### src/rtl/ttfir_pkg.sv
// Shared constants and types for the 4-tap FIR feeder: widths, tap count and sequencer states.
package ttfir_pkg;

    localparam int N_TAPS      = 4;
    localparam int BW_IN       = 6;
    localparam int IDX_W       = $clog2(N_TAPS);
    localparam int UFLOW_CNT_W = 8;

    typedef logic signed [BW_IN-1:0] sample_t;

    typedef enum logic [1:0] {
        IDLE   = 2'd0,
        MODE   = 2'd1,
        LOAD   = 2'd2,
        STREAM = 2'd3
    } state_t;

endpackage

### src/rtl/ttfir_sample_fifo.sv
// Synchronous sample FIFO with a flush input. The head entry is always visible on data_o.
// flush wins over a same-cycle push, so that push is discarded.
module ttfir_sample_fifo #(
    parameter int DEPTH = 4,
    parameter int W     = 6
) (
    input  logic         clk,
    input  logic         reset,
    input  logic         flush_i,
    input  logic         push_i,
    input  logic         pop_i,
    input  logic [W-1:0] data_i,
    output logic [W-1:0] data_o,
    output logic         full_o,
    output logic         empty_o
);

    localparam int AW = $clog2(DEPTH);
    localparam int CW = AW + 1;

    logic [W-1:0]  mem_q [DEPTH];
    logic [AW-1:0] wr_ptr_q, rd_ptr_q;
    logic [CW-1:0] count_q, count_d;
    logic          do_push, do_pop;

    assign full_o  = (count_q == CW'(DEPTH));
    assign empty_o = (count_q == '0);
    assign data_o  = mem_q[rd_ptr_q];
    assign do_push = push_i && !full_o && !flush_i;
    assign do_pop  = pop_i && !empty_o && !flush_i;

    always_comb begin
        count_d = count_q;
        if (do_push && !do_pop) begin
            count_d = count_q + CW'(1);
        end else if (do_pop && !do_push) begin
            count_d = count_q - CW'(1);
        end
    end

    // Pointers are AW bits wide so they wrap naturally for power-of-two depths.
    always_ff @(posedge clk) begin
        if (reset || flush_i) begin
            wr_ptr_q <= '0;
            rd_ptr_q <= '0;
            count_q  <= '0;
        end else begin
            if (do_push) wr_ptr_q <= wr_ptr_q + AW'(1);
            if (do_pop)  rd_ptr_q <= rd_ptr_q + AW'(1);
            count_q <= count_d;
        end
    end

    always_ff @(posedge clk) begin
        if (do_push) begin
            mem_q[wr_ptr_q] <= data_i;
        end
    end

endmodule

### src/rtl/ttfir_feeder.sv
// Sequencer for the 4-tap FIR stage: mode word, coefficients (h[N-1] first), then paced samples.
// Optional TTFIR_FEEDER_UFLOW_CNT_EN adds a saturating underflow counter output.
module ttfir_feeder
    import ttfir_pkg::*;
#(
    parameter int FIFO_DEPTH = 4
) (
    input  logic             clk,
    input  logic             reset,
    input  logic             start_i,
    input  logic             stop_i,
    input  logic             cfg_lsb_i,
    input  logic             coef_we_i,
    input  logic [IDX_W-1:0] coef_addr_i,
    input  sample_t          coef_data_i,
    // Sample source: a beat transfers on a rising edge where s_valid_i && s_ready_o.
    input  logic             s_valid_i,
    input  sample_t          s_data_i,
    output logic             s_ready_o,
    output logic             fir_reset_o,
    output sample_t          fir_x_o,
    output logic             busy_o,
    output logic             underflow_o,
`ifdef TTFIR_FEEDER_UFLOW_CNT_EN
    output logic [UFLOW_CNT_W-1:0] uflow_cnt_o,
`endif
    output state_t           dbg_state_o
);

    state_t           state_q, state_d;
    logic [IDX_W-1:0] idx_q, idx_d;
    logic             slot_q, slot_d;
    logic             lsb_q, lsb_d;
    logic             fir_reset_q, fir_reset_d;
    sample_t          fir_x_q, fir_x_d;
    logic             underflow_q, underflow_d;
    sample_t          coef_q [N_TAPS];

    logic    fifo_push, fifo_pop, fifo_flush, fifo_full, fifo_empty;
    logic    slot_act, start_acc;
    sample_t fifo_head;

    ttfir_sample_fifo #(
        .DEPTH (FIFO_DEPTH),
        .W     (BW_IN)
    ) u_fifo (
        .clk     (clk),
        .reset   (reset),
        .flush_i (fifo_flush),
        .push_i  (fifo_push),
        .pop_i   (fifo_pop),
        .data_i  (s_data_i),
        .data_o  (fifo_head),
        .full_o  (fifo_full),
        .empty_o (fifo_empty)
    );

    assign s_ready_o = !fifo_full;
    assign fifo_push = s_valid_i && s_ready_o;

    // Output registers are loaded with the value for the cycle being entered, so
    // fir_x_o/fir_reset_o always match the state shown on dbg_state_o.
    always_comb begin
        state_d     = state_q;
        idx_d       = idx_q;
        slot_d      = slot_q;
        lsb_d       = lsb_q;
        fir_reset_d = 1'b1;
        fir_x_d     = '0;
        underflow_d = underflow_q;
        fifo_pop    = 1'b0;
        fifo_flush  = 1'b0;
        slot_act    = 1'b0;
        start_acc   = 1'b0;
        if (stop_i) begin
            state_d    = IDLE;
            fifo_flush = 1'b1;
        end else begin
            unique case (state_q)
                IDLE: begin
                    if (start_i) begin
                        start_acc   = 1'b1;
                        state_d     = MODE;
                        lsb_d       = cfg_lsb_i;
                        underflow_d = 1'b0;
                        fir_reset_d = 1'b0;
                        fir_x_d[0]  = cfg_lsb_i;
                    end
                end
                MODE: begin
                    state_d     = LOAD;
                    fir_reset_d = 1'b0;
                    idx_d       = IDX_W'(N_TAPS - 1);
                    fir_x_d     = coef_q[N_TAPS-1];
                end
                LOAD: begin
                    fir_reset_d = 1'b0;
                    if (idx_q == '0) begin
                        // The FIR's read flag resets to 1, so the first STREAM cycle is a slot.
                        state_d  = STREAM;
                        slot_act = 1'b1;
                        slot_d   = !lsb_q;
                    end else begin
                        idx_d   = idx_q - IDX_W'(1);
                        fir_x_d = coef_q[idx_q - IDX_W'(1)];
                    end
                end
                STREAM: begin
                    fir_reset_d = 1'b0;
                    slot_act    = slot_q;
                    slot_d      = lsb_q ? !slot_q : 1'b1;
                end
                default: state_d = IDLE;
            endcase
        end
        if (slot_act) begin
            if (!fifo_empty) begin
                fifo_pop = 1'b1;
                fir_x_d  = fifo_head;
            end else begin
                underflow_d = 1'b1;
            end
        end
    end

    always_ff @(posedge clk) begin
        if (reset) begin
            state_q     <= IDLE;
            idx_q       <= '0;
            slot_q      <= 1'b1;
            lsb_q       <= 1'b0;
            fir_reset_q <= 1'b1;
            fir_x_q     <= '0;
            underflow_q <= 1'b0;
        end else begin
            state_q     <= state_d;
            idx_q       <= idx_d;
            slot_q      <= slot_d;
            lsb_q       <= lsb_d;
            fir_reset_q <= fir_reset_d;
            fir_x_q     <= fir_x_d;
            underflow_q <= underflow_d;
        end
    end

    always_ff @(posedge clk) begin
        if (reset) begin
            for (int k = 0; k < N_TAPS; k++) coef_q[k] <= '0;
        end else if (state_q == IDLE && coef_we_i) begin
            coef_q[coef_addr_i] <= coef_data_i;
        end
    end

`ifdef TTFIR_FEEDER_UFLOW_CNT_EN
    logic [UFLOW_CNT_W-1:0] uflow_cnt_q, uflow_cnt_d;

    always_comb begin
        uflow_cnt_d = uflow_cnt_q;
        if (start_acc) begin
            uflow_cnt_d = '0;
        end else if (slot_act && fifo_empty && uflow_cnt_q != '1) begin
            uflow_cnt_d = uflow_cnt_q + UFLOW_CNT_W'(1);
        end
    end

    always_ff @(posedge clk) begin
        if (reset) uflow_cnt_q <= '0;
        else       uflow_cnt_q <= uflow_cnt_d;
    end

    assign uflow_cnt_o = uflow_cnt_q;
`endif

    assign fir_reset_o = fir_reset_q;
    assign fir_x_o     = fir_x_q;
    assign busy_o      = (state_q != IDLE);
    assign underflow_o = underflow_q;
    assign dbg_state_o = state_q;

endmodule

### config.mk
export PLATFORM = asap7
export DESIGN_NAME = ttfir_feeder
export DESIGN_NICKNAME = d
export VERILOG_FILES = /design/src/rtl/ttfir_pkg.sv /design/src/rtl/ttfir_sample_fifo.sv /design/src/rtl/ttfir_feeder.sv
export SDC_FILE = /design/constraint.sdc
export NUM_CORES = 1
export LEC_CHECK = 0
export ABC_AREA = 1
export BUFFER_PORTS_ARGS = -buffer_cell BUFx2_ASAP7_75t_R
export CAP_MARGIN = 40
export CORE_ASPECT_RATIO = 1.75
export CORE_MARGIN = 1.2
export CORE_UTILIZATION = 40
export CORNER = WC
export DETAILED_ROUTE_END_ITERATION = 12
export GPL_ROUTABILITY_DRIVEN = 1
export PLACE_DENSITY = 0.62
export SYNTH_ARGS = -nofsm -noshare
export SYNTH_HDL_FRONTEND = slang
export SYNTH_SLANG_ARGS = --single-unit
### constraint.sdc
# times in ps, capacitances in fF
create_clock -name clk -period 950 [get_ports clk]
set_input_delay 190 -clock clk [delete_from_list [all_inputs] [get_ports clk]]
set_output_delay 190 -clock clk [all_outputs]
set_load 2 [all_outputs]
==> results of run 1 <==
layout make-up:
class	instances	area share (%)
inverters	55	4.76
multi-input cells	214	43.5
clock buffers	14	3.44
flip-flops and latches	71	38.2
repair buffers	32	4.30
clock inverters	1	0.134
well taps	106	5.70
layout by cell type (no fill, tap or decap), types with 2 or more instances in the layout:
cell type,netlist,final
BUFx4,0,9
AND3x4,6,6
OR2x2,2,2
AND2x2,5,5
AO22x1,12,12
NAND2x2,2,2
AOI22x1,11,11
AO21x1,45,45
AO22x2,18,18
OR3x1,5,5
AOI21x1,12,12
BUFx4f,1,2
OA21x2,5,5
OAI21x1,8,8
DFFHQNx1,71,71
NOR3x1,3,3
INVx2,3,3
NAND3x1,2,2
AO21x2,4,4
NOR2x1,34,34
NAND2x1,17,17
INVx3,1,2
NOR2x2,8,8
INVx1,50,50
OA211x2,4,4
BUFx2,5,33
AND3x1,7,7
routing by layer:
metal / wire (um) / up-vias
M4: 46 / 29
M3: 451 / 100
M6: 0 / 0
M5: 32 / 0
M2: 299 / 1580
M1: - / 1244
M7: 0 / -
power by group through the flow:
stage / clock, uW / combinational [uW] / sequential [uW]
finish: 52.9 / 19.8 / 81.1
global route: 55.7 / 20.9 / 81.4
CTS: 53.5 / 19.9 / 81.1
detailed placement: 0 / 19.8 / 83.7
global placement: 0 / 19.6 / 83.8
floorplan: 0 / 17.2 / 83.2
tightest hold or removal path: stages (launching register included):
cell      delay (ps)
DFFHQNx1          75
INVx1             17
AOI22x1           17
AOI21x1           14
through the flow:
stage	utilization, %	area, um2
global placement	44.5	52.3
floorplan	-	48.2
finish	46.2	54.2
global route	46.2	54.2
CTS	46.2	54.2
detailed placement	44.5	52.3
registers in the layout (all words and copies together) (netlist names), 2 cells and up, named ones only:
| register | count |
|---|---|
| u_fifo.rd_ptr_q | 2 |
| dbg_state_o | 2 |
| u_fifo.wr_ptr_q | 2 |
| u_fifo.mem_q | 24 |
| idx_q | 2 |
| fir_x_o | 6 |
| u_fifo.count_q | 3 |
| coef_q | 24 |
final timing paths:
kind / start / endpoint
max: u_fifo.count_q[0]$_SDFFE_PP0P_ / u_fifo.count_q[2]$_SDFFE_PP0P_
min: coef_q[3][1]$_DFFE_PP_ / fir_x_o[1]$_SDFF_PP0_
max reg2reg: u_fifo.count_q[0]$_SDFFE_PP0P_ / u_fifo.count_q[2]$_SDFFE_PP0P_
min reg2reg: coef_q[3][1]$_DFFE_PP_ / fir_x_o[1]$_SDFF_PP0_
cells by family after synthesis:
group | count (synthesis) | synth area share (%)
buffers and inverters | 67 | 8.16
DFF | 71 | 42.9
and+or+nand+nor | 93 | 20.3
AOI/OAI and AO/OA | 120 | 28.1
adders and majority gates | 1 | 0.423
==> metrics.md, run 1 <==
| Metric | Value |
|---|---|
| Power Density | about 2800 mW/mm2 |
| Commonest cells post-synth | DFFHQNx1 (71), INVx1 (50), AO21x1 (45) |
| Worst path cell trace | NAND2x1 > NOR2x1 > INVx1 > OAI21x1 > NAND2x1 > INVx1 > FAx1 > INVx1 > OAI21x1 > OAI21x1 > AND2x2 > NOR2x2 |
| Worst Setup Start Kind | register |
| Area Growth Syn to Fin | 12.5% |
| Internal power | around 120 uW |
| Crit path kind | reg2reg |
| Warnings, synthesis | 1 |
| M4 usage | 1.81% |
| Width of the die | around 11 um |
| Clk_skew | 5.78 ps |
| Most numerous cell in the Yosys netlist | DFFHQNx1 |
| DP Wirelength | 647 um |
| Max rail drop VDD | between 600 and 700 uV |
| Crit Path Max Fanout | 9 |
| Finish-stage setup viols | 0 |
| CP required | slightly above 1000 ps |
| Worst Hold Class | reg2reg |
| DRT Pass-1 Iters | 3 |
| CTS tree | built |
| Worst Tran Pin Value | roughly 150 ps |
| Crit path max-delay family | simple AND/OR/NAND/NOR gates |
| Fmax | around 1800 MHz |
| Placement Setup Slack | between 300 and 400 ps |
| Hold path cells | 3 |
| Footprint of the multi-input gates | 23.6 um2 |
| Sequential cell area | approximately 21 um2 |
| Area leader, netlist | DFFHQNx1 |
| Clk Latency, worst-skew pair | slightly above 90 ps |
| Diodes inserted | 0 |
| Final non-filler cell total | roughly 490 |
| GR Util M2 | between 10 and 15% |
| Register area share after synthesis | a little over two fifths |
| Tmin final | between 500 and 600 ps |
| Routed Antenna Nets | 0 |
| Mapped Area | 48.2 um2 |
| Setup ws final | 385 ps |
| Vias in the first global route | around 3,000 |
| Sequential group share of total power | 52.7% |
| Combinational group share of total power | about an eighth |
| Leakage power | 0.629 uW |
| Asr flop ratio synth | 0% |
| Chip Height | 16.9 um |
| M3 usage | 13.1% |
| Detailed Route WL | just over 800 um |
| Total power | about 150 uW |
| Avg Vias per Cell | 5.99 |
| Unrepaired setup endpoints after global routing | no |
| Syn Inst Count | roughly 350 |
| Largest net degree at the start of global routing | 14 |
| Crit path DAT | around 640 ps |
| Placed cell count | ~480 |
| Port Buf Inserts | 32 |
| Cell variety after synth | 34 |
| Ys flop type | DFFHQNx1 |
| Maxcap violations | 0 |
| Grt ovf | 0 |
| Layout Nets | roughly 410 |
| Post-cts resize count | 0 |
| Worst path depth | 12 |
| Final hold slack | 94.4 ps |
| Synth Register Bits | 71 |
| H-tree depth | 3 |
| Crit path buf inv count | 3 |
| Setup bufs post-CTS | 0 |
| CP max-delay cell | DFFHQNx1 |
| R2r worst-path depth | 12 |
| GRT Max-Usage Layer | M3 |
| Initial Util | between 40% and 50% |
| DR iter-0 viols | roughly 50 |
| Ranking of synthesized cells by area | DFFHQNx1 (43%), AO21x1 (8.2%), NOR2x1 (6.2%) |
| CTS root buf | BUFx4 |
| Die ar. | around 180 um2 |
| CTS Buf Count | 9 |
| GRT Overall Usage | 6.00% |
| Fin. max-slew vios | 0 |
| Critical path endpoint category | register |
| Switching part of the total | 23.8% |
| Power share of the clock group | 34.4% |
| Post-synth top area share | a little over two fifths |
| Clock slew at reported path FFs | around 35 ps |
| Status | finished, final reports clean |
| # IOs | 33 |
| Slack of the worst reg-to-reg path | around 380 ps |
| GP Congestion | around 0.56 |
| Setup_tns | 0 ps |
| Core region area | between 100 and 150 um2 |
| CTS Hold Bufs | 0 |
| Residual DRC | 0 |
| Vias | roughly 3,000 |
| Share of cells above drive strength 1 | between 20% and 30% |
| Fin crit share | around 59% |
| Psw | between 30 and 40 uW |
| # rows | between 50 and 60 |
| # fillers | 598 |
| Mapped Nets | between 300 and 400 |
| First-pass GRT wire length | approximately 1.4 mm |
| Slew headroom | 53.1% |
| Fin. Hold Viols | 0 |
| Drt wl/cell | ~1.7 um |
| Clk buf depth | 2 |
| Sink Count | between 70 and 80 |
| Syn Area/Cell | 0.137 um2 |
| CP max stage delay | ~110 ps |
No activity file was read; power rests on OpenSTA's default activity.
==> run 2: changes to the inputs <==
==> constraint.sdc (replaced) <==
# times in ps, capacitances in fF
create_clock -name clk -period 580 [get_ports clk]
set_input_delay 116 -clock clk [delete_from_list [all_inputs] [get_ports clk]]
set_output_delay 116 -clock clk [all_outputs]
set_load 2 [all_outputs]
==> run 2 against run 1 <==
- hold slack worse by 54 ps
- worst setup slack worse by 330 ps
- fmax is 8.6% higher
- register-to-register slack worse by 330 ps
- sequential share of layout area is 0.74 points lower
- sequential power is 63% higher
- clock skew is 1.2 ps higher
- final area is 2.0% higher
- routed wire length is 0.48% higher
- clock-buffer cell count is 2 lower
==> metrics.md, run 2 (same netlist as run 1, synthesis figures left out) <==
| Metric | Value |
|---|---|
| Area Growth Syn to Fin | 14.7% |
| Internal power | 209 uW (+79%) |
| CTS tree | built |
| Share of cells above drive strength 1 | 28.2% (+0.56 points) |
| Width of the die | 10.7 um (unchanged) |
| CTS Hold Bufs | 0 (unchanged) |
| CP max stage delay | 112 ps (+2 ps) |
| Clk buf depth | 2 (unchanged) |
| Grt ovf | 0 (unchanged) |
| Layout Nets | 407 (+0.49%) |
| GRT Overall Usage | 5.97% (-0.030 points) |
| Vias in the first global route | 2,896 (-1.8%) |
| Worst Tran Pin Value | 148 ps (-2.53 ps) |
| Detailed Route WL | 833 um (+0.48%) |
| Diodes inserted | 0 (unchanged) |
| Setup bufs post-CTS | 0 (unchanged) |
| Critical path endpoint category | register |
| Leakage power | 0.649 uW (+3.2%) |
| CP Launch Point | u_fifo.count_q[0]$_SDFFE_PP0P_ |
| Tmin final | 520 ps (-44.8 ps) |
| Clk_skew | 6.99 ps (+1.22 ps) |
| DP Wirelength | 649 um (+0.34%) |
| R2r startpoint | u_fifo.count_q[0]$_SDFFE_PP0P_ |
| DR iter-0 viols | 29 (-43%) |
| Routed Antenna Nets | 0 (unchanged) |
| Power share of the clock group | 40.6% (+6.2 points) |
| CP max-delay cell | DFFHQNx1 |
| Crit path DAT | 596 ps (-42 ps) |
| Fmax | 1920 MHz (+8.6%) |
| Residual DRC | 0 (unchanged) |
| Fin crit share | 89.7% (+30 points) |
| CTS Buf Count | 9 (unchanged) |
| CTS root buf | BUFx4 |
| Initial Util | 41.1% (unchanged) |
| Unrepaired setup endpoints after global routing | no |
| H-tree depth | 3 (unchanged) |
| Min-delay src | start_i |
| Total power | 277 uW (+80%) |
| Clock slew at reported path FFs | 39 ps (+5 ps) |
| Clk Latency, worst-skew pair | 94 ps (+3 ps) |
| GP Congestion | 0.558 (-0.20%) |
| Sequential group share of total power | 47.8% (-4.9 points) |
| Post-cts resize count | 0 (unchanged) |
| Combinational group share of total power | 11.6% (-1.3 points) |
| Post-layout util | 47.1% (+0.92 points) |
| Crit path buf inv count | 2 (-1) |
| Finish-stage setup viols | 0 (unchanged) |
| Crit path max-delay family | simple AND/OR/NAND/NOR gates |
| Power Density | 5000 mW/mm2 (+76%) |
| Worst Hold Class | in2reg |
| Placed cell count | 480 (+0.42%) |
| Final non-filler cell total | 496 (+0.61%) |
| # rows | 53 (unchanged) |
| Slew headroom | 53.9% (+0.79 points) |
| Die ar. | 181 um2 (unchanged) |
| Fin. Hold Viols | 0 (unchanged) |
| First-pass GRT wire length | 1.35 mm (-0.81%) |
| Setup_tns | 0 ps (unchanged) |
| Max rail drop VDD | 1590 uV (+130%) |
| Largest net degree at the start of global routing | 15 (+1) |
| Fin. max-slew vios | 0 (unchanged) |
| Psw | 66.9 uW (+83%) |
| Maxcap violations | 0 (unchanged) |
| Port Buf Inserts | 32 (unchanged) |
| Sink Count | 71 (unchanged) |
| Crit Path Max Fanout | 5 (-4) |
| Chip Height | 16.9 um (unchanged) |
| Status | finished, final reports clean |
| Vias | 2,936 (-0.58%) |
| Most frequent cells in the layout | DFFHQNx1 (71), INVx1 (50), AO21x1 (45) |
| # IOs | 33 (unchanged) |
| Core region area | 117 um2 (unchanged) |
| Cell mode on critical path | OAI21x1 |
| Drt wl/cell | 1.68 um (-0.13%) |
| DRT Pass-1 Iters | 4 (+1) |
| Crit path kind | reg2reg |
| CP required | 656 ps (-367 ps) |
| Worst path cell trace | NAND2x1 > OAI21x1 > NOR2x2 > NAND2x1 > INVx1 > FAx1 > INVx1 > OAI21x1 > OAI21x1 > AND2x2 > NOR2x2 |
| Commonest non-fill, non-tap cell in the layout | DFFHQNx1 |
| Worst Setup Start Kind | register |
| Switching part of the total | 24.2% (+0.37 points) |
| Avg Vias per Cell | 5.92 (-1.2%) |
## run 2: cell type report
type | instances | area (um2)
repair buffers | 34 | 2.48
inverters | 55 | 2.58
fillers | 641 | 62.1
clock buffers | 12 | 2.23
multi-input cells | 214 | 23.6
flip-flops and latches | 71 | 20.7
clock inverters | 4 | 0.642
well taps | 106 | 3.09
## run 2: worst reg2reg max path: stages (launching register included)
cell      delay, ps
DFFHQNx1        112
NAND2x1          39
OAI21x1          46
NOR2x2           45
NAND2x1          53
INVx1            32
FAx1             52
INVx1            31
OAI21x1          18
OAI21x1          22
AND2x2           40
NOR2x2           15
## run 2: metrics by stage
stage	hold WS (ps)	setup WS (ps)	cell area, um2
finish	40.0	59.8	55.3
global route	34.7	30.7	55.3
CTS	37.8	57.1	55.3
global placement	94.1	65.9	52.4
detailed placement	94.1	57.5	52.4
floorplan	92.4	55.6	48.2
## run 2: power by group through the flow
stage                     Clock (uW)  Combinational, uW  Sequential (uW)
after floorplan                    0               27.8              136
after global placement             0               31.9              137
after detailed placement           0               32.2              137
after CTS                        114               32.3              132
after global routing             118               34.1              133
final                            112               32.1              132
## run 2: worst paths after layout
kind | endpoint | slack, ps | cells past startpoint
min reg2reg | fir_x_o[1]$_SDFF_PP0_ | 93 | 3
max reg2reg | u_fifo.count_q[2]$_SDFFE_PP0P_ | 60 | 11
max | u_fifo.count_q[2]$_SDFFE_PP0P_ | 60 | 11
min | fir_reset_o$_SDFF_PP1_ | 40 | 2
## run 2: routing by layer
layer | routed length [um] | vias to the layer above | track usage [%]
M1 | - | 1249 | -
M2 | 316 | 1573 | 11.5
M3 | 451 | 88 | 12.9
M4 | 38 | 26 | 2.19
M5 | 27 | 0 | 2.31
M6 | 0 | 0 | 0
M7 | 0 | - | 0
